Note: the PDK is modified. The flow below ran on IHP SG13G2 with a modified .lib file, in which the cells' delays, pin capacitances and power were randomly rescaled. The results are therefore not those of the original IHP SG13G2. The other PDK files (.lef, .gds, wire RC) are unchanged.

**config.mk**
```make
export PLATFORM = ihp-sg13g2
export DESIGN_NAME = stack_mem_ctrl
export DESIGN_NICKNAME = d
export VERILOG_FILES = /design/src/rtl/stack_ctrl_pkg.sv /design/src/rtl/stack_bounds_check.sv /design/src/rtl/stack_mem_ctrl.sv
export SDC_FILE = /design/constraint.sdc
export NUM_CORES = 1
export LEC_CHECK = 0
export BUFFER_PORTS_ARGS = -buffer_cell sg13g2_buf_2
export CORE_MARGIN = 20
export CORE_UTILIZATION = 42
export CTS_CLUSTER_SIZE = 7
export DETAILED_ROUTE_END_ITERATION = 8
export LIB_FILES = /design/modified/sg13g2_stdcell_typ_1p20V_25C.lib
export MAX_ROUTING_LAYER = Metal4
export PLACE_DENSITY = 0.75
export SLEW_MARGIN = 40
export SYNTH_ARGS = -nofsm -noshare
export SYNTH_HDL_FRONTEND = slang
export SYNTH_HIERARCHICAL = 1
export SYNTH_SLANG_ARGS = --single-unit
```
**constraint.sdc**
```tcl
create_clock -name clk -period 1.6 [get_ports clk]
set_clock_uncertainty 0.15 [all_clocks]
set_input_delay 0.16 -clock clk [delete_from_list [all_inputs] [get_ports clk]]
set_output_delay 0.16 -clock clk [all_outputs]
set_load 0.05 [all_outputs]
```
**src/rtl/stack_ctrl_pkg.sv**
```systemverilog
// Shared encodings for the stack memory controller.
// The optional bounds checking is selected by STACK_CTRL_BOUNDS_CHECK_EN.
package stack_ctrl_pkg;

  localparam logic [1:0] OP_NOP  = 2'd0;
  localparam logic [1:0] OP_PUSH = 2'd1;
  localparam logic [1:0] OP_POP  = 2'd2;
  localparam logic [1:0] OP_POKE = 2'd3;

  localparam logic [1:0] ERR_NONE      = 2'd0;
  localparam logic [1:0] ERR_OVERFLOW  = 2'd1;
  localparam logic [1:0] ERR_UNDERFLOW = 2'd2;
  localparam logic [1:0] ERR_RANGE     = 2'd3;

  localparam logic [15:0] ADDR_RANGE_MASK = 16'hC000;

  typedef enum logic [1:0] {
    ST_IDLE   = 2'd0,
    ST_WRITE  = 2'd1,
    ST_SETTLE = 2'd2,
    ST_FAULT  = 2'd3
  } state_e;

  // The data memory only decodes 14 address bits.
  function automatic logic addr_out_of_range(input logic [15:0] addr);
    return (addr & ADDR_RANGE_MASK) != 16'h0000;
  endfunction

endpackage

```
**src/rtl/stack_bounds_check.sv**
```systemverilog
// Next-pointer computation and overflow/underflow/range checks for one request.
// Checks are reported only when STACK_CTRL_BOUNDS_CHECK_EN is defined.
module stack_bounds_check
  import stack_ctrl_pkg::*;
#(
  parameter logic [15:0] STACK_BASE  = 16'h0000,
  parameter logic [15:0] STACK_LIMIT = 16'h3FFF
) (
  input  logic [15:0] sp,
  input  logic [1:0]  op,
  output logic [15:0] sp_next,
  output logic [1:0]  err_code
);

`ifdef STACK_CTRL_BOUNDS_CHECK_EN
  localparam logic CHECK_EN = 1'b1;
`else
  localparam logic CHECK_EN = 1'b0;
`endif

  logic [1:0] raw_err_s;

  // Pointer after the operation and the first rule it would break.
  always_comb begin
    sp_next   = sp;
    raw_err_s = ERR_NONE;
    case (op)
      OP_PUSH: begin
        sp_next = sp + 16'd1;
        if (sp == STACK_LIMIT) begin
          raw_err_s = ERR_OVERFLOW;
        end else if (addr_out_of_range(sp_next)) begin
          raw_err_s = ERR_RANGE;
        end else begin
          raw_err_s = ERR_NONE;
        end
      end
      OP_POP: begin
        sp_next = sp - 16'd1;
        if (sp == STACK_BASE) begin
          raw_err_s = ERR_UNDERFLOW;
        end else if (addr_out_of_range(sp_next)) begin
          raw_err_s = ERR_RANGE;
        end else begin
          raw_err_s = ERR_NONE;
        end
      end
      OP_POKE: begin
        sp_next = sp;
        if (sp == STACK_BASE) begin
          raw_err_s = ERR_UNDERFLOW;
        end else if (addr_out_of_range(sp_next)) begin
          raw_err_s = ERR_RANGE;
        end else begin
          raw_err_s = ERR_NONE;
        end
      end
      default: begin
        sp_next   = sp;
        raw_err_s = ERR_NONE;
      end
    endcase
  end

  assign err_code = CHECK_EN ? raw_err_s : ERR_NONE;

endmodule

```
**src/rtl/stack_mem_ctrl.sv**
```systemverilog
// Stack-pointer controller: turns PUSH/POP/POKE into data-memory write sequences.
// Bounds checking and the FAULT state are active only with STACK_CTRL_BOUNDS_CHECK_EN.
module stack_mem_ctrl
  import stack_ctrl_pkg::*;
#(
  parameter logic [15:0] STACK_BASE  = 16'h0000,
  parameter logic [15:0] STACK_LIMIT = 16'h3FFF
) (
  input  logic        clk,
  input  logic        reset,
  input  logic        op_valid,
  input  logic [1:0]  op,
  input  logic [15:0] op_data,
  input  logic        err_clear,
  output logic        ready,
  output logic [15:0] tos,
  output logic [15:0] nos,
  output logic [15:0] depth,
  output logic [1:0]  err_code,
  output logic [15:0] mem_addr,
  output logic [15:0] mem_din,
  output logic        mem_wea,
  input  logic [15:0] mem_douta,
  input  logic [15:0] mem_doutb
);

  state_e      state_r, state_nx_s;
  logic [15:0] sp_r, sp_nx_s;
  logic [15:0] din_r, din_nx_s;
  logic [1:0]  err_r, err_nx_s;
  logic        wea_r;
  logic        ready_r;
  logic [15:0] depth_r;
  logic [15:0] chk_sp_s;
  logic [1:0]  chk_err_s;

  stack_bounds_check #(
    .STACK_BASE  (STACK_BASE),
    .STACK_LIMIT (STACK_LIMIT)
  ) u_bounds (
    .sp       (sp_r),
    .op       (op),
    .sp_next  (chk_sp_s),
    .err_code (chk_err_s)
  );

  // Next state, pointer, write data and error code.
  always_comb begin
    state_nx_s = state_r;
    sp_nx_s    = sp_r;
    din_nx_s   = din_r;
    err_nx_s   = err_r;
    case (state_r)
      ST_IDLE: begin
        if (op_valid && (op != OP_NOP)) begin
          if (chk_err_s != ERR_NONE) begin
            // A failing request is dropped whole: no pointer move, no write.
            state_nx_s = ST_FAULT;
            err_nx_s   = chk_err_s;
          end else if (op == OP_POP) begin
            sp_nx_s    = chk_sp_s;
            state_nx_s = ST_SETTLE;
          end else begin
            sp_nx_s    = chk_sp_s;
            din_nx_s   = op_data;
            state_nx_s = ST_WRITE;
          end
        end else begin
          state_nx_s = ST_IDLE;
        end
      end
      ST_WRITE:  state_nx_s = ST_SETTLE;
      ST_SETTLE: state_nx_s = ST_IDLE;
      ST_FAULT: begin
        if (err_clear) begin
          state_nx_s = ST_IDLE;
          err_nx_s   = ERR_NONE;
        end else begin
          state_nx_s = ST_FAULT;
        end
      end
      default: state_nx_s = ST_IDLE;
    endcase
  end

  // State and registered outputs, all derived from the next-state decision.
  always_ff @(posedge clk or posedge reset) begin
    if (reset) begin
      state_r <= ST_IDLE;
      sp_r    <= STACK_BASE;
      din_r   <= 16'h0000;
      err_r   <= ERR_NONE;
      wea_r   <= 1'b0;
      ready_r <= 1'b1;
      depth_r <= 16'h0000;
    end else begin
      state_r <= state_nx_s;
      sp_r    <= sp_nx_s;
      din_r   <= din_nx_s;
      err_r   <= err_nx_s;
      wea_r   <= (state_nx_s == ST_WRITE);
      ready_r <= (state_nx_s == ST_IDLE);
      depth_r <= sp_nx_s - STACK_BASE;
    end
  end

  assign ready    = ready_r;
  assign depth    = depth_r;
  assign err_code = err_r;
  assign mem_addr = sp_r;
  assign mem_din  = din_r;
  assign mem_wea  = wea_r;
  assign tos      = mem_douta;
  assign nos      = mem_doutb;

endmodule

```
**ihp-sg13g2_excerpts/config.mk**
```make
# From ihp-sg13g2/config.mk (excerpt)
# The design's config.mk overrides what is set with ?=.
export DONT_USE_CELLS += \
sg13g2_lgcp_1 \
sg13g2_sighold \
sg13g2_slgcp_1 \
sg13g2_dfrbp_2
export CORE_MARGIN ?= 17.5
export PLACE_DENSITY ?= 0.65
export MIN_ROUTING_LAYER    ?= Metal2
export MAX_ROUTING_LAYER    ?= Metal5
```
**ihp-sg13g2_excerpts/tech.lef**
```lef
# From ihp-sg13g2/lef/sg13g2_tech.lef (excerpt)
LAYER Metal2
  TYPE ROUTING ;
  DIRECTION VERTICAL ;
  PITCH 0.48 ;
  WIDTH 0.20 ;
END Metal2
LAYER Metal3
  TYPE ROUTING ;
  DIRECTION HORIZONTAL ;
  PITCH 0.42 ;
  WIDTH 0.20 ;
END Metal3
LAYER Metal4
  TYPE ROUTING ;
  DIRECTION VERTICAL ;
  PITCH 0.48 ;
  WIDTH 0.20 ;
END Metal4
LAYER Metal5
  TYPE ROUTING ;
  DIRECTION HORIZONTAL ;
  PITCH 0.42 ;
  WIDTH 0.20 ;
END Metal5
# From ihp-sg13g2/lef/sg13g2_stdcell.lef (excerpt)
SITE CoreSite
  CLASS CORE ;
  SIZE 0.48 BY 3.78 ;
END CoreSite
```
**ihp-sg13g2_excerpts/setRC.tcl**
```tcl
# From ihp-sg13g2/setRC.tcl (excerpt)
# kohm/um and pF/um, for estimates until the routed wires are extracted.
set_layer_rc -layer Metal2 -resistance 2.53519E-03 -capacitance 1.69121E-04
set_layer_rc -layer Metal3 -resistance 1.54329E-03 -capacitance 1.82832E-04
set_layer_rc -layer Metal4 -resistance 6.31424E-04 -capacitance 1.66454E-04
set_layer_rc -layer Metal5 -resistance 6.84051E-04 -capacitance 8.57431E-05
set_wire_rc -signal -resistance 2.07259E-03 -capacitance 1.73072E-04
set_wire_rc -clock -resistance 2.48603E-03 -capacitance 1.44812E-04
```
**ihp-sg13g2_excerpts/modified/cells.lib**
```liberty
/* Modified .lib (not the original IHP SG13G2 values) */
/* Excerpt of the modified library that the flow read. Cells: for some kinds of gate, the type with
   the most instances after synthesis of the first run. Some cells of the worst setup path after
   layout of the first run are included. Some of that path's arcs have their delay table, with only
   the index points near the path's slews and loads. Of an arc's conditions, only those that set its
   delay on the path are kept. The other tables are samples, cut to their first index points.
   Everything else is left out. */
/* /design/modified/sg13g2_stdcell_typ_1p20V_25C.lib (modified) */
library (sg13g2_stdcell_typ_1p20V_25C) {
  delay_model : table_lookup;
  capacitive_load_unit (1,pf);
  leakage_power_unit : "1pW";
  time_unit : "1ns";
  voltage_unit : "1V";
  nom_voltage : 1.2;
  power_lut_template (POWER_7x7ds1) {
    variable_1 : input_transition_time;
    variable_2 : total_output_net_capacitance;
  }
  lu_table_template (TIMING_DELAY_7x7ds1) {
    variable_1 : input_net_transition;
    variable_2 : total_output_net_capacitance;
  }
  power_lut_template (passive_POWER_7x1ds1) {
    variable_1 : input_transition_time;
  }
  cell (sg13g2_a21oi_1) {
    area : 9.072;
    cell_leakage_power : 64.1071;
    pin (Y) {
      direction : "output";
      function : "!((A1*A2)+B1)";
      timing () {
        related_pin : "A1";
        timing_sense : negative_unate;
        timing_type : combinational;
        cell_rise (TIMING_DELAY_7x7ds1) {
          index_1 ("0.0186, 0.0966, 0.174");
          index_2 ("0.001, 0.0234");
          values ( \
            "0.0539467, 0.205508", \
            "0.083545, 0.242836", \
            "0.0997471, 0.27422" \
          );
        }
      }
    }
    pin (A1) {
      direction : "input";
      capacitance : 0.00226044;
    }
    pin (A2) {
      direction : "input";
      capacitance : 0.00228712;
    }
    pin (B1) {
      direction : "input";
      capacitance : 0.00215872;
    }
  }
  cell (sg13g2_and2_1) {
    area : 9.072;
    cell_leakage_power : 71.5572;
    pin (X) {
      direction : "output";
      function : "(A*B)";
      timing () {
        related_pin : "A";
        timing_sense : positive_unate;
        timing_type : combinational;
        cell_rise (TIMING_DELAY_7x7ds1) {
          index_1 ("0.0186, 0.0966, 0.174");
          index_2 ("0.001, 0.0234, 0.039");
          values ( \
            "0.0709383, 0.144538, 0.1913", \
            "0.105381, 0.180022, 0.226703", \
            "0.127984, 0.203509, 0.250431" \
          );
        }
      }
    }
    pin (A) {
      direction : "input";
      capacitance : 0.00216118;
    }
    pin (B) {
      direction : "input";
      capacitance : 0.0021557;
    }
  }
  cell (sg13g2_buf_1) {
    area : 7.2576;
    cell_leakage_power : 68.3965;
    pin (X) {
      direction : "output";
      function : "A";
      timing () {
        related_pin : "A";
        timing_sense : positive_unate;
        timing_type : combinational;
        cell_rise (TIMING_DELAY_7x7ds1) {
          index_1 ("0.0186, 0.0966, 0.174, 0.3294, 0.6408");
          index_2 ("0.001, 0.0234");
          values ( \
            "0.0800184, 0.185657", \
            "0.133589, 0.240257", \
            "0.167099, 0.274954", \
            "0.213982, 0.326353", \
            "0.27701, 0.400903" \
          );
        }
      }
      internal_power () {
        related_pin : "A";
        rise_power (POWER_7x7ds1) {
          index_1 ("0.0186, 0.0966");
          index_2 ("0.001, 0.0234, 0.039");
          values ( \
            "0.0093145, 0.0099828, 0.00996564", \
            "0.00887217, 0.00941995, 0.00954513" \
          );
        }
      }
    }
    pin (A) {
      direction : "input";
      capacitance : 0.00196915;
    }
  }
  cell (sg13g2_dfrbpq_1) {
    area : 48.9888;
    cell_leakage_power : 265.468;
    pin (Q) {
      direction : "output";
      function : "IQ";
    }
    pin (CLK) {
      direction : "input";
      capacitance : 0.00232653;
      internal_power () {
        rise_power (passive_POWER_7x1ds1) {
          index_1 ("0.0186, 0.0966, 0.174");
          values ( \
            "0.0195528, 0.0188691, 0.0189158" \
          );
        }
      }
    }
    pin (D) {
      direction : "input";
      capacitance : 0.00119248;
    }
    pin (RESET_B) {
      direction : "input";
      capacitance : 0.00427279;
    }
    ff (IQ,IQN) {
      clear : "RESET_B'";
      clocked_on : "CLK";
      next_state : "D";
    }
  }
  cell (sg13g2_dfrbpq_2) {
    area : 50.8032;
    pin (Q) {
      direction : "output";
      function : "IQ";
      timing () {
        related_pin : "CLK";
        timing_sense : non_unate;
        timing_type : rising_edge;
        cell_fall (TIMING_DELAY_7x7ds1) {
          index_1 ("0.0186, 0.0966");
          index_2 ("0.001, 0.0468");
          values ( \
            "0.221839, 0.304795", \
            "0.271816, 0.354676" \
          );
        }
      }
    }
    pin (CLK) {
      direction : "input";
      capacitance : 0.00233441;
    }
    pin (D) {
      direction : "input";
      capacitance : 0.00119556;
    }
    pin (RESET_B) {
      direction : "input";
      capacitance : 0.0043098;
    }
    ff (IQ,IQN) {
      clear : "RESET_B'";
      clocked_on : "CLK";
      next_state : "D";
    }
  }
  cell (sg13g2_inv_1) {
    area : 5.4432;
    cell_leakage_power : 54.8128;
    pin (Y) {
      direction : "output";
      function : "!(A)";
      timing () {
        related_pin : "A";
        timing_sense : negative_unate;
        timing_type : combinational;
        cell_rise (TIMING_DELAY_7x7ds1) {
          index_1 ("0.0186, 0.0966, 0.174");
          index_2 ("0.001, 0.0234, 0.039");
          values ( \
            "0.0294075, 0.121403, 0.183236", \
            "0.0569618, 0.182152, 0.246449", \
            "0.0707268, 0.230273, 0.302069" \
          );
        }
      }
    }
    pin (A) {
      direction : "input";
      capacitance : 0.00212191;
    }
  }
  cell (sg13g2_mux2_1) {
    area : 18.144;
    cell_leakage_power : 192.144;
    pin (X) {
      direction : "output";
      function : "(!S*A0)+(S*A1)";
      internal_power () {
        related_pin : "S";
        rise_power (POWER_7x7ds1) {
          index_1 ("0.0186, 0.0966, 0.174");
          index_2 ("0.001, 0.0234, 0.039");
          values ( \
            "0.0117998, 0.0122946, 0.0123303", \
            "0.0116811, 0.0121507, 0.0122267", \
            "0.0116405, 0.0120181, 0.0120982" \
          );
        }
      }
    }
    pin (A0) {
      direction : "input";
      capacitance : 0.00216883;
    }
    pin (A1) {
      direction : "input";
      capacitance : 0.00225;
    }
    pin (S) {
      direction : "input";
      capacitance : 0.00393924;
    }
  }
  cell (sg13g2_mux2_2) {
    area : 19.9584;
    pin (X) {
      direction : "output";
      function : "(!S*A0)+(S*A1)";
      timing () {
        related_pin : "A0";
        timing_sense : positive_unate;
        timing_type : combinational;
        cell_fall (TIMING_DELAY_7x7ds1) {
          index_1 ("0.0186, 0.0966");
          index_2 ("0.001, 0.0468, 0.078");
          values ( \
            "0.181883, 0.318706, 0.37939", \
            "0.233419, 0.370597, 0.431904" \
          );
        }
      }
    }
    pin (A0) {
      direction : "input";
      capacitance : 0.00216222;
    }
    pin (A1) {
      direction : "input";
      capacitance : 0.00224271;
    }
    pin (S) {
      direction : "input";
      capacitance : 0.0039329;
    }
  }
  cell (sg13g2_nand2_1) {
    area : 7.2576;
    cell_leakage_power : 70.6837;
    pin (Y) {
      direction : "output";
      function : "!(A*B)";
      timing () {
        related_pin : "A";
        timing_sense : negative_unate;
        timing_type : combinational;
        cell_fall (TIMING_DELAY_7x7ds1) {
          index_1 ("0.0186, 0.0966");
          index_2 ("0.001, 0.0234, 0.039");
          values ( \
            "0.0316568, 0.130349, 0.197277", \
            "0.0555778, 0.173879, 0.241686" \
          );
        }
      }
    }
    pin (A) {
      direction : "input";
      capacitance : 0.00271277;
    }
    pin (B) {
      direction : "input";
      capacitance : 0.00279943;
    }
  }
  cell (sg13g2_nor3_1) {
    area : 9.072;
    cell_leakage_power : 52.2963;
    pin (Y) {
      direction : "output";
      function : "!(A+B+C)";
      timing () {
        related_pin : "C";
        timing_sense : negative_unate;
        timing_type : combinational;
        cell_rise (TIMING_DELAY_7x7ds1) {
          index_1 ("0.0186, 0.0966");
          index_2 ("0.001, 0.0234");
          values ( \
            "0.0720107, 0.335233", \
            "0.104706, 0.373769" \
          );
        }
      }
    }
    pin (A) {
      direction : "input";
      capacitance : 0.00261955;
    }
    pin (B) {
      direction : "input";
      capacitance : 0.00262937;
    }
    pin (C) {
      direction : "input";
      capacitance : 0.00252192;
    }
  }
  cell (sg13g2_nor4_2) {
    area : 21.7728;
    pin (Y) {
      direction : "output";
      function : "!(A+B+C+D)";
      timing () {
        related_pin : "A";
        timing_sense : negative_unate;
        timing_type : combinational;
        cell_rise (TIMING_DELAY_7x7ds1) {
          index_1 ("0.0186, 0.0966");
          index_2 ("0.001, 0.0468");
          values ( \
            "0.145677, 0.505809", \
            "0.179025, 0.539877" \
          );
        }
      }
    }
    pin (A) {
      direction : "input";
      capacitance : 0.00501023;
    }
    pin (B) {
      direction : "input";
      capacitance : 0.00497393;
    }
    pin (C) {
      direction : "input";
      capacitance : 0.00493469;
    }
    pin (D) {
      direction : "input";
      capacitance : 0.00481455;
    }
  }
  cell (sg13g2_o21ai_1) {
    area : 9.072;
    cell_leakage_power : 54.4552;
    pin (Y) {
      direction : "output";
      function : "!((A1+A2)*B1)";
      timing () {
        related_pin : "A1";
        timing_sense : negative_unate;
        timing_type : combinational;
        cell_rise (TIMING_DELAY_7x7ds1) {
          index_1 ("0.0186, 0.0966, 0.174");
          index_2 ("0.001, 0.0234");
          values ( \
            "0.107615, 0.360039", \
            "0.153511, 0.412212", \
            "0.183353, 0.456862" \
          );
        }
      }
    }
    pin (A1) {
      direction : "input";
      capacitance : 0.00252866;
    }
    pin (A2) {
      direction : "input";
      capacitance : 0.00250545;
    }
    pin (B1) {
      direction : "input";
      capacitance : 0.00240722;
    }
  }
  cell (sg13g2_or3_2) {
    area : 14.5152;
    cell_leakage_power : 83.4886;
    pin (X) {
      direction : "output";
      function : "(A+B+C)";
      timing () {
        related_pin : "A";
        timing_sense : positive_unate;
        timing_type : combinational;
        cell_rise (TIMING_DELAY_7x7ds1) {
          index_1 ("0.0186, 0.0966");
          index_2 ("0.001, 0.0468, 0.078");
          values ( \
            "0.127341, 0.253295, 0.328411", \
            "0.202199, 0.329361, 0.404259" \
          );
        }
      }
    }
    pin (A) {
      direction : "input";
      capacitance : 0.00232712;
    }
    pin (B) {
      direction : "input";
      capacitance : 0.00226939;
    }
    pin (C) {
      direction : "input";
      capacitance : 0.00215704;
    }
  }
  cell (sg13g2_tielo) {
    area : 7.2576;
    cell_leakage_power : 27.767;
    pin (L_LO) {
      direction : "output";
      function : "0";
    }
  }
  cell (sg13g2_xnor2_1) {
    area : 14.5152;
    cell_leakage_power : 116.86;
    pin (Y) {
      direction : "output";
      function : "!(A^B)";
      timing () {
        related_pin : "B";
        timing_sense : positive_unate;
        timing_type : combinational;
        when : "A";
        cell_fall (TIMING_DELAY_7x7ds1) {
          index_1 ("0.0186, 0.0966, 0.174");
          index_2 ("0.001, 0.0234");
          values ( \
            "0.0805727, 0.182773", \
            "0.116433, 0.221336", \
            "0.139718, 0.245916" \
          );
        }
      }
    }
    pin (A) {
      direction : "input";
      capacitance : 0.004385;
    }
    pin (B) {
      direction : "input";
      capacitance : 0.00396888;
    }
  }
}
```
The following results are with the modified .lib, not the original.
Word level (Yosys, flattened, before mapping). Index checks and enable logic that the tools add are counted.

Add/sub/neg operators: 2. Equality and inequality tests: 6. Multiplexer cells: 7. Bitwise gates (word level): 1. Reduce and logical (&&, ||, !) cells: 7.

Operators with widths (count): 2-to-1 mux 16 bit (2); one-hot mux 16 bit (2 select lines) (1); adder 16 x 1 -> 16 bit, second input constant (1); subtractor 16 x 1 -> 16 bit, second input constant (1); one-hot mux 2 bit (4 select lines) (1); equality test 2 x 1 -> 1 bit, second input constant (3); equality test 2 bit, second input constant (3); 2-to-1 mux 2 bit (3); AND reduction 3 bit (2); zero test 2 bit (2); nonzero test 2 bit (2); logical AND 1 bit (1); inverter 1 bit (1).

Register bits after elaboration: 36. Input port bits: 54. Output and inout port bits: 84.

Longest topological paths before layout. Gate-level depths: netlist of the first run.

Depth in word-level cells: 5. Mapped depth: 7.

By module. The synthesis of the first run kept the hierarchy.

Modules (own cells, without submodules): stack_mem_ctrl (times used 1, cells each 147, area an instance 3135.3 um^2, seq. area each 1861.6 um^2); stack_bounds_check (times used 1, cells each 82, area an instance 898.1 um^2, seq. area each 0.0 um^2).

Worst setup path before layout of the first run. No wires, ideal clock.

Path type: reg-to-reg. Start point: reg, netlist name depth[6]. End point: reg depth_r[12] (netlist: depth[12]). Library setup time: 0.180 ns. Data arrival time: 1.597 ns. Data required time: 1.270 ns. Path slack: -0.327 ns. Stages on the path, launching flop included: 7. Path buffers: 0. Period minus slack after synthesis: 1.927 ns. Cell sequence: dfrbpq_1 nand4_1 or3_2 nor2_1 a21oi_1 xnor2_1 mux2_2.

RTL lines: to (signal assigned) (line stack_mem_ctrl.sv:103) `depth_r <= sp_nx_s - STACK_BASE;`; to (decl) (line stack_mem_ctrl.sv:33) `logic [15:0] depth_r;`.

The excerpt's cells in the synthesized netlist of the first run.
Instances and area: buf_1 (count 50, total area 362.9 um^2); dfrbpq_1 (count 38, total area 1861.6 um^2); mux2_1 (count 28, total area 508.0 um^2); xnor2_1 (count 14, total area 203.2 um^2); nor3_1 (count 9, total area 81.6 um^2); nand2_1 (count 9, total area 65.3 um^2); a21oi_1 (count 7, total area 63.5 um^2); o21ai_1 (count 6, total area 54.4 um^2); inv_1 (count 6, total area 32.7 um^2); mux2_2 (count 5, total area 99.8 um^2); and2_1 (count 5, total area 45.4 um^2); nor4_2 (count 2, total area 43.5 um^2); or3_2 (count 1, total area 14.5 um^2); tielo (count 1, total area 7.3 um^2); other types (19) (count 48, total area 589.6 um^2); total (count 229, total area 4033.3 um^2).

Worst setup path after layout of the first run, arc by arc. Loads are pin plus wire capacitance. Wire resistance can move a delay away from a plain table lookup.

Path type: reg-to-reg. Clock arrival at the launching flip-flop: 0.3839 ns.

Arc by arc: dfrbpq_2 (timing arc CLK->Q, edge in and out rise->fall, input wire delay 0.0000 ns, input transition 0.0646 ns, output load 0.0135 pF, cell delay 0.2739 ns, arrival at the output 0.6578 ns); nor4_2 (timing arc A->Y, edge in and out fall->rise, input wire delay 0.0001 ns, input transition 0.0451 ns, output load 0.0090 pF, cell delay 0.2201 ns, arrival at the output 0.8781 ns); buf_1 (timing arc A->X, edge in and out rise->rise, input wire delay 0.0001 ns, input transition 0.1775 ns, output load 0.0110 pF, cell delay 0.2165 ns, arrival at the output 1.0947 ns); buf_1 (timing arc A->X, edge in and out rise->rise, input wire delay 0.0002 ns, input transition 0.0920 ns, output load 0.0078 pF, cell delay 0.1627 ns, arrival at the output 1.2576 ns); nand2_1 (timing arc A->Y, edge in and out rise->fall, input wire delay 0.0002 ns, input transition 0.0685 ns, output load 0.0048 pF, cell delay 0.0660 ns, arrival at the output 1.3237 ns); nor3_1 (timing arc C->Y, edge in and out fall->rise, input wire delay 0.0000 ns, input transition 0.0648 ns, output load 0.0039 pF, cell delay 0.1256 ns, arrival at the output 1.4493 ns); nor2_1 (timing arc A->Y, edge in and out rise->fall, input wire delay 0.0000 ns, input transition 0.1425 ns, output load 0.0046 pF, cell delay 0.0968 ns, arrival at the output 1.5462 ns); xnor2_1 (timing arc B->Y, edge in and out fall->fall, input wire delay 0.0000 ns, input transition 0.0618 ns, output load 0.0029 pF, cell delay 0.1092 ns, arrival at the output 1.6554 ns); mux2_2 (timing arc A0->X, edge in and out fall->fall, input wire delay 0.0000 ns, input transition 0.0558 ns, output load 0.0017 pF, cell delay 0.2086 ns, arrival at the output 1.8641 ns).

Data arrival time: 1.8641 ns. Data required time: 1.6850 ns. Path slack: -0.1791 ns.

The following results are with the modified .lib, not the original.
==> results of run 1 <==
## per-stage QoR
stage	instance area, um2	utilization (%)	setup slack [ns]
final	5260	57.1	-0.179
after global routing	5260	57.1	-0.317
after CTS	5090	55.3	-0.0743
after detailed placement	4540	49.3	-0.152
after global placement	4540	49.3	-0.103
after floorplan	4090	-	-0.166
## layer usage
layer   up-vias  wire length [um]  share of wire, %  GRT usage, %
Metal1      955                 -                 -             -
Metal2      780              4830                59          15.6
Metal3       37              3260                40          8.32
Metal4        0               131               1.6        0.0977
Metal5        -                 0                 0             -
## final cells by class
class / instances / area [um2] / area share, %
Tie cell: 2 / 14.5 / 0.276
Multi-Input combinational cell: 127 / 1660 / 31.5
Sequential cell: 38 / 1880 / 35.8
Inverter: 6 / 32.7 / 0.621
Timing Repair Buffer: 140 / 1490 / 28.3
Clock buffer: 16 / 185 / 3.52
## sequential cells by signal, indices dropped and copies added (netlist names)
register / cells
depth: 16
ready: 1
state_r: 2
mem_din: 16
err_code: 2
mem_wea: 1
## repair_timing
action	4_1_cts	5_1_grt
resized for setup	10	29
pin swaps	4	9
hold endpoints to repair	19	0
hold buffers	18	0
endpoints found under the setup margin	23	33
setup buffers	3	2
## final timing paths
check                      cells past startpoint     endpoint  slack, ns         from
setup / recovery                               8    depth[14]      -0.18     depth[6]
hold / removal                                 2   mem_din[2]       0.08        reset
setup reg to reg                               8    depth[14]      -0.18     depth[6]
hold reg to reg                                2  err_code[0]       0.29  err_code[0]
max in group asynchronous                      3     depth[3]       0.74        reset
min in group clk                               4     depth[0]       0.12        op[0]
## kinds of logic after synthesis
kind of cell | share of synthesized area [%]
xor gates and xnor gates | 6.12
muxes | 15.1
AOI/OAI and AO/OA | 3.78
and+or+nand+nor | 14.8
DFF | 46.2
other | 0.180
buffers and inverters | 13.9
## power groups by stage
stage          sequential [W]  clock (W)  combinational, W
4_1_cts               0.00346   0.000653           0.00260
5_1_grt               0.00350   0.000696           0.00294
3_3_place_gp          0.00349          0           0.00247
3_5_place_dp          0.00350          0           0.00250
2_1_floorplan         0.00415          0           0.00121
6_report              0.00346   0.000644           0.00281
## placed cells by master, fill, tap and decap left out, drive strengths merged, types with 3 or more instances in the layout
master / netlist / layout
and2: 5 / 5
nor2: 10 / 10
xor2: 3 / 3
a21oi: 7 / 7
nor4: 5 / 5
inv: 6 / 6
buf: 57 / 138
dlygate4sd3: 0 / 18
nor3: 10 / 10
nand4: 8 / 8
nand2: 9 / 9
mux2: 33 / 33
o21ai: 6 / 6
dfrbpq: 38 / 38
xnor2: 14 / 14
nand3: 5 / 5
==> impl_metrics.env, run 1 <==
export IMPL_yosysMostFrequentCell="buf_1"
export IMPL_ys_seq_area_share_pct=46.2
export IMPL_nWellTaps=0
export IMPL_internal_power_w=0.00511
export IMPL_track_usage_pct=8.02
export IMPL_ys_ff_latch=38
export IMPL_synth_top_cells_by_area="dfrbpq_1 (46%), mux2_1 (13%), buf_1 (9.0%)"
export IMPL_worst_slack_ns=-0.179
export IMPL_ys_flop_type="dfrbpq_1"
export IMPL_first_iter_violations=98
export IMPL_die_y_um=138
export IMPL_cp_top_family="simple AND/OR/NAND/NOR gates"
export IMPL_setup_viol=8
export IMPL_finalCriticalPeriod_ns=1.78
export IMPL_core_rowCount=25
export IMPL_total_power_w=0.00692
export IMPL_timing_final_crit_share_pct=111
export IMPL_yosysTopAreaCell="dfrbpq_1"
export IMPL_dieArea_um2=19000
export IMPL_avgRoutedWirePerCell_um=25.0
export IMPL_arrival_ns=1.86
export IMPL_worstSetupPathType="reg -> reg"
export IMPL_worstSkewPairLatency_ns=0.39
export IMPL_dp_hpwl_um=6210
export IMPL_power_share_sequential_pct=50.0
export IMPL_fill_cells=529
export IMPL_avgSynthCellArea_um2=17.6
export IMPL_cts_sinks=38
export IMPL_nets=378
export IMPL_ioPinCount=138
export IMPL_wl_um=8220
export IMPL_cp_slowest_cell="dfrbpq_2"
export IMPL_timing_hold_ws_ns=0.0828
export IMPL_cp_num_buf_inv=2
export IMPL_yosysTopAreaCellShare_pct=46.2
export IMPL_p_clk_share_pct=9.3
export IMPL_violations="setup timing"
export IMPL_critPathRequiredTime_ns=1.68
export IMPL_cts_tree="built"
export IMPL_worstMarginPinSlew_ns=0.322
export IMPL_power_leakage_nw=146
export IMPL_tns_ns=-0.612
export IMPL_max_clock_freq_mhz=562
export IMPL_finalMaxSlewViolations=0
export IMPL_yosys_warnings=4
export IMPL_syn_area_um2=4030
export IMPL_drc=0
export IMPL_rsz0062_at_grt="true"
export IMPL_netlist_top_cells_count="buf_1 (50), dfrbpq_1 (38), mux2_1 (28), xnor2_1 (14)"
export IMPL_hold_violations=0
export IMPL_slew_limit_headroom_pct=87.1
export IMPL_startpoint_type="flip-flop"
export IMPL_drive_above_1_share_pct=40.1
export IMPL_combPwrFrac_pct=40.6
export IMPL_synth_cell_types=33
export IMPL_swShare_pct=26.2
export IMPL_worstPathCellList="nor4_2, buf_1, buf_1, nand2_1, nor3_1, nor2_1, xnor2_1, mux2_2"
export IMPL_drv_cap=0
export IMPL_initial_utilization_pct=43.8
export IMPL_ant_nets=0
export IMPL_area_growth_pct=30.5
export IMPL_synthCells=229
export IMPL_power_density_cell_area_nw_per_um2=1310
export IMPL_slowest_delay_ns=0.27
export IMPL_die_x_um=138
export IMPL_via_per_inst=5.39
export IMPL_numCtsBuffers=9
export IMPL_h_tree_depth=3
export IMPL_crit_fanout=3
export IMPL_finalWeightedCongestion=0.652
export IMPL_cp_end_kind="flip-flop"
export IMPL_clkTransAtPathRegs_ns=0.07
export IMPL_instances_no_fill=329
export IMPL_grt_max_degree=9
export IMPL_dr_pass1_iters=4
export IMPL_core_area_um2=9210
export IMPL_ir_drop_mv=8.58
export IMPL_cts_root_buf="buf_4"
export IMPL_placed_cells=291
export IMPL_switchingPower_w=0.00181
export IMPL_hold_path_class="in -> async"
export IMPL_drv_fanout=0
export IMPL_clk_path_buf_depth=2
export IMPL_grt_overflow_total=0
export IMPL_numPortBuffers=73
export IMPL_diodes=0
export IMPL_grt_pass1_vias=1856
export IMPL_vias=1772
export IMPL_crit_top_cell="buf_1"
export IMPL_grt_first_pass_wirelength_um=12200
export IMPL_antenna_found_initial=0
export IMPL_run_status="finished with violations"
Power figures use the tool's default switching activity.
==> inputs of run 2 (changes only) <==
--- a/config.mk
+++ b/config.mk
@@ -8,11 +8,12 @@
 export BUFFER_PORTS_ARGS = -buffer_cell sg13g2_buf_2
 export CORE_MARGIN = 20
 export CORE_UTILIZATION = 42
+export CTS_BUF_LIST = sg13g2_buf_16
 export CTS_CLUSTER_SIZE = 7
 export DETAILED_ROUTE_END_ITERATION = 8
 export LIB_FILES = /design/modified/sg13g2_stdcell_typ_1p20V_25C.lib
-export MAX_ROUTING_LAYER = Metal4
 export PLACE_DENSITY = 0.75
+export SETUP_SLACK_MARGIN = 0.5
 export SLEW_MARGIN = 40
 export SYNTH_ARGS = -nofsm -noshare
 export SYNTH_HDL_FRONTEND = slang
The following results are with the modified .lib, not the original.
==> run 2 against run 1 <==
  * The flow still finishes with violations (setup timing)
  * Fmax fell by 0.47%
  * Worst hold slack got worse by 0.042 ns
  * Die area did not move
  * Utilization rose by 19 points
  * Largest cell class is now non-clock buffers
==> impl_metrics.env, run 2 (synthesized netlist as in run 1, its figures left out) <==
export IMPL_dr_pass1_iters=5
export IMPL_numPortBuffers=73
export IMPL_multi_input_area_um2=1700
export IMPL_p_clk_share_pct=16.0
export IMPL_nets=391
export IMPL_crit_fanout=3
export IMPL_initial_utilization_pct=43.8
export IMPL_first_iter_violations=124
export IMPL_cts_tree="built"
export IMPL_cp_end_kind="flip-flop"
export IMPL_worstSetupPathType="reg -> reg"
export IMPL_wl_um=10700
export IMPL_area_growth_pct=73.0
export IMPL_dieArea_um2=19000
export IMPL_avgRoutedWirePerCell_um=31.3
export IMPL_placed_cells=294
export IMPL_grt_first_pass_wirelength_um=14200
export IMPL_numCtsBuffers=9
export IMPL_ant_nets=0
export IMPL_startpoint_type="flip-flop"
export IMPL_power_share_sequential_pct=34.7
export IMPL_seq_area_um2=1890
export IMPL_finalMaxSlewViolations=0
export IMPL_cts_sinks=38
export IMPL_timing_final_crit_share_pct=112
export IMPL_place_area_um2=4580
export IMPL_worstMarginPinSlew_ns=0.267
export IMPL_hold_path_class="in -> reg"
export IMPL_critPathRequiredTime_ns=1.56
export IMPL_layout_common_cells="buf_8 (47), buf_1 (42), buf_16 (32), buf_2 (32), mux2_1 (28)"
export IMPL_power_leakage_nw=137
export IMPL_track_usage_pct=6.84
export IMPL_clkTransAtPathRegs_ns=0.04
export IMPL_finalCriticalPeriod_ns=1.79
export IMPL_worst_slack_ns=-0.187
export IMPL_cts_hold_buffers_added=0
export IMPL_nWellTaps=0
export IMPL_worstSkewPairLatency_ns=0.27
export IMPL_finish_instance_area_um2=6980
export IMPL_final_common_cell="buf_8"
export IMPL_combPwrFrac_pct=49.3
export IMPL_finalWeightedCongestion=0.538
export IMPL_drv_cap=0
export IMPL_arrival_ns=1.74
export IMPL_rsz0062_at_grt="true"
export IMPL_core_rowCount=25
export IMPL_antenna_found_initial=0
export IMPL_reg2reg_from="depth[3]"
export IMPL_run_status="finished with violations"
export IMPL_clk_path_buf_depth=2
export IMPL_setup_viol=13
export IMPL_grt_pass1_vias=1922
export IMPL_worstHoldStart="op_data[9]"
export IMPL_die_y_um=138
export IMPL_diodes=0
export IMPL_via_per_inst=5.87
export IMPL_ioPinCount=138
export IMPL_core_area_um2=9210
export IMPL_min_path_cells=2
export IMPL_vias=2006
export IMPL_internal_power_w=0.00805
export IMPL_startpoint="depth[3]"
export IMPL_grt_max_degree=9
export IMPL_fill_cells=326
export IMPL_slew_limit_headroom_pct=89.4
export IMPL_total_power_w=0.0103
export IMPL_switchingPower_w=0.00221
export IMPL_swShare_pct=21.6
export IMPL_max_clock_freq_mhz=559
export IMPL_instances_no_fill=342
export IMPL_violations="setup timing"
export IMPL_drc=0
export IMPL_drv_fanout=0
export IMPL_tns_ns=-1.49
export IMPL_grt_overflow_total=0
export IMPL_h_tree_depth=3
export IMPL_power_density_cell_area_nw_per_um2=1470
export IMPL_cts_root_buf="buf_16"
export IMPL_drive_above_1_share_pct=49.1
export IMPL_dp_hpwl_um=6440
export IMPL_ir_drop_mv=10.2
export IMPL_die_x_um=138
export IMPL_final_util_pct=75.8
export IMPL_reg2reg_depth=7
export IMPL_hold_violations=0
## run 2: cell count changes in the layout (fill, tap and decap cells not counted), moves of 3 or more
cell | before | now
buf_1 | 37 | 42
buf_16 | 0 | 32
buf_2 | 80 | 32
buf_4 | 12 | 9
buf_8 | 9 | 47
dfrbpq_1 | 27 | 20
dfrbpq_2 | 11 | 18
dlygate4sd3_1 | 18 | 0
inv_1 | 6 | 11
nor2_1 | 7 | 3
nor2_2 | 3 | 7
## run 2: area by class of cell
cell class | count | area share (%)
tie | 2 | 0.208
sequential | 38 | 27.1
timing repair buffer | 153 | 41.2
multi-input combinational | 127 | 24.3
clock buffer | 9 | 5.85
inverter | 6 | 0.676
clock inverter | 7 | 0.546
## run 2: worst paths after layout
check                           slack (ns)          end
worst max-delay path                 -0.19    depth[10]
worst min-delay path                  0.04   mem_din[9]
worst max register to register       -0.19    depth[10]
worst min register to register        0.27  err_code[0]
max in group asynchronous             0.58     depth[9]
min in group asynchronous             0.12    depth[11]
## run 2: per-stage QoR
step	hold WS [ns]	setup WS (ns)
2_1_floorplan	0.143	-0.163
3_3_place_gp	0.170	-0.0782
3_5_place_dp	0.170	-0.120
5_1_grt	0.0232	-0.307
6_report	0.0407	-0.187
4_1_cts	0.0212	-0.0863
## run 2: routing by layer
metal | wire length (um) | up-vias | track usage (%)
Metal1 | - | 993 | -
Metal2 | 6700 | 954 | 19.4
Metal3 | 3790 | 59 | 9.18
Metal4 | 210 | 0 | 0.146
Metal5 | 0 | - | 0
## run 2: power groups by stage
| stage | logic, W | registers, W | clock network [W] |
|---|---|---|---|
| finish | 0.00506 | 0.00356 | 0.00164 |
| global route | 0.00521 | 0.00359 | 0.00169 |
| CTS | 0.00412 | 0.00351 | 0.00163 |
| detailed placement | 0.00250 | 0.00350 | 0 |
| global placement | 0.00248 | 0.00348 | 0 |
| floorplan | 0.00131 | 0.00416 | 0 |
## run 2: timing repair
action	in CTS	in global routing
pin swaps	18	16
setup endpoints to repair	71	93
gates resized for setup	145	59
setup buffers	16	16
## run 2: critical path: stages, from the launching register on
cell and delay (ns):
dfrbpq_2 0.26, nor4_2 0.27, nand4_1 0.27, buf_1 0.23, nor2_2 0.09, a21oi_2 0.05
xnor2_1 0.11, mux2_2 0.21
==> inputs of run 3 (changes only) <==
--- a/config.mk
+++ b/config.mk
@@ -11,6 +11,7 @@
 export CTS_BUF_LIST = sg13g2_buf_16
 export CTS_CLUSTER_SIZE = 7
 export DETAILED_ROUTE_END_ITERATION = 8
+export HOLD_SLACK_MARGIN = 0.08
 export LIB_FILES = /design/modified/sg13g2_stdcell_typ_1p20V_25C.lib
 export PLACE_DENSITY = 0.75
 export SETUP_SLACK_MARGIN = 0.5
The following results are with the modified .lib, not the original.
==> run 3 against run 2 <==
  * The flow still finishes with violations (setup timing)
  * Worst hold slack better by 0.010 ns
  * Clock power hardly changed
  * Via count is 5.4% higher
  * Sequential power hardly changed
  * Critical path type unchanged
  * Highest routed layer unchanged
  * Count of clock-buffer cells in the layout stayed put
==> impl_metrics.env, run 3 (synthesized netlist as in run 1, its figures left out) <==
export IMPL_run_status="finished with violations"
export IMPL_violations="setup timing"
export IMPL_grt_overflow_total=0
export IMPL_combPwrFrac_pct=50.0
export IMPL_grt_first_pass_wirelength_um=14600
export IMPL_instances_no_fill=355
export IMPL_rsz0062_at_grt="true"
export IMPL_cts_sinks=38
export IMPL_power_share_sequential_pct=34.2
export IMPL_wl_um=11600
export IMPL_reg2reg_depth=6
export IMPL_hold_path_class="in -> reg"
export IMPL_antenna_found_initial=0
export IMPL_metal4_length_um=414
export IMPL_drv_fanout=0
export IMPL_initial_utilization_pct=43.8
export IMPL_r2r_end="depth[14]"
export IMPL_ir_drop_mv=9.05
export IMPL_critPathRequiredTime_ns=1.55
export IMPL_setup_viol=13
export IMPL_area_growth_pct=80.3
export IMPL_power_density_cell_area_nw_per_um2=1430
export IMPL_drv_cap=0
export IMPL_wl_metal2_um=7040
export IMPL_dp_hpwl_um=6440
export IMPL_die_x_um=138
export IMPL_numPortBuffers=73
export IMPL_p_clk_share_pct=15.8
export IMPL_avgRoutedWirePerCell_um=32.6
export IMPL_grt_pass1_vias=1997
export IMPL_die_y_um=138
export IMPL_layout_common_cells="buf_8 (46), buf_1 (42), buf_16 (35)"
export IMPL_worst_slack_ns=-0.217
export IMPL_switchingPower_w=0.00225
export IMPL_ant_nets=0
export IMPL_numCtsBuffers=9
export IMPL_ioPinCount=138
export IMPL_dieArea_um2=19000
export IMPL_startpoint_type="flip-flop"
export IMPL_nWellTaps=0
export IMPL_worstSkewPairLatency_ns=0.27
export IMPL_internal_power_w=0.00819
export IMPL_reg2reg_from="depth[5]"
export IMPL_vias=2115
export IMPL_power_leakage_nw=135
export IMPL_finalCriticalPeriod_ns=1.82
export IMPL_highest_layer="Metal4"
export IMPL_core_rowCount=25
export IMPL_core_area_um2=9210
export IMPL_via_per_inst=5.96
export IMPL_drive_above_1_share_pct=48.5
export IMPL_h_tree_depth=3
export IMPL_wl_metal3_um=4100
export IMPL_hold_violations=0
export IMPL_cts_root_buf="buf_16"
export IMPL_timing_hold_ws_ns=0.0507
export IMPL_cts_tree="built"
export IMPL_cp_end_kind="flip-flop"
export IMPL_crit_fanout=3
export IMPL_max_clock_freq_mhz=550
export IMPL_timing_final_crit_share_pct=114
export IMPL_finalWeightedCongestion=0.538
export IMPL_first_iter_violations=176
export IMPL_grt_max_degree=9
export IMPL_final_common_cell="buf_8"
export IMPL_clk_path_buf_depth=2
export IMPL_track_usage_pct=7.01
export IMPL_nets=404
export IMPL_finalMaxSlewViolations=0
export IMPL_arrival_ns=1.77
export IMPL_clkTransAtPathRegs_ns=0.04
export IMPL_worstMarginPinSlew_ns=0.251
export IMPL_drc=0
export IMPL_pre_cts_ws_ns=-0.120
export IMPL_rrSetupSlack_ns=-0.22
export IMPL_diodes=0
export IMPL_swShare_pct=21.5
export IMPL_slew_limit_headroom_pct=90.0
export IMPL_worstSetupPathType="reg -> reg"
export IMPL_startpoint="depth[5]"
export IMPL_dr_pass1_iters=4
export IMPL_endpoint="depth[14]"
export IMPL_placed_cells=294
-- run 3: power groups by stage --
stage / clock network [W] / registers [W] / logic, W
finish: 0.00165 / 0.00357 / 0.00522
global route: 0.00169 / 0.00360 / 0.00537
CTS: 0.00163 / 0.00351 / 0.00415
detailed placement: 0 / 0.00350 / 0.00250
global placement: 0 / 0.00348 / 0.00248
floorplan: 0 / 0.00416 / 0.00131
-- run 3: routing by layer --
metal   vias to the layer above  global-route usage [%]
Metal2                     1034                    20.0
Metal3                       67                    9.30
Metal5                        -                       0
Metal4                        0                   0.146
Metal1                     1014                       -
-- run 3: repair_timing --
item	CTS	global route
resized for setup	145	68
setup buffers	16	18
hold endpoints to repair	18	6
setup endpoints to repair	71	95
hold buffers	10	1
pin swaps	18	17
-- run 3: layout make-up --
cell class	count	area, um2
fill	286	1930
clock buffer	9	408
timing repair buffer	166	3170
clock inverter	7	38.1
tie	2	14.5
sequential	38	1900
multi-input combinational	127	1700
inverter	6	47.2
-- run 3: how the worst min path moves through the flow --
| stage | startpoint | endpoint | slack (ns) | cells past startpoint |
|---|---|---|---|---|
| 6_report | op_data[14] | mem_din[14] | 0.05 | 2 |
| 5_1_grt | op_data[14] | mem_din[14] | 0.04 | 2 |
| 4_1_cts | err_clear | state_r[0] | 0.04 | 3 |
| 3_5_place_dp | mem_doutb[11] | nos[11] | 0.17 | 0 |
| 3_3_place_gp | mem_doutb[11] | nos[11] | 0.17 | 0 |
| 2_1_floorplan | op_valid | ready | 0.14 | 2 |
-- run 3: stage by stage --
| stage | area [um2] | power [W] | setup TNS [ns] | utilization (%) |
|---|---|---|---|---|
| after floorplan | 4160 | 0.00547 | -0.853 | - |
| after CTS | 6520 | 0.00929 | -0.482 | 70.8 |
| after global placement | 4580 | 0.00596 | -1.23 | 49.7 |
| after detailed placement | 4580 | 0.00600 | -1.79 | 49.7 |
| after global routing | 7270 | 0.0107 | -2.60 | 79.0 |
| final | 7270 | 0.0104 | -1.44 | 79.0 |
-- run 3: worst max-delay path, cell delays in order, from the launching register on --
cell,delay [ns]
dfrbpq_2,0.27
nand4_1,0.16
or3_2,0.41
nor3_2,0.22
nor2_2,0.09
xnor2_1,0.13
mux2_2,0.23
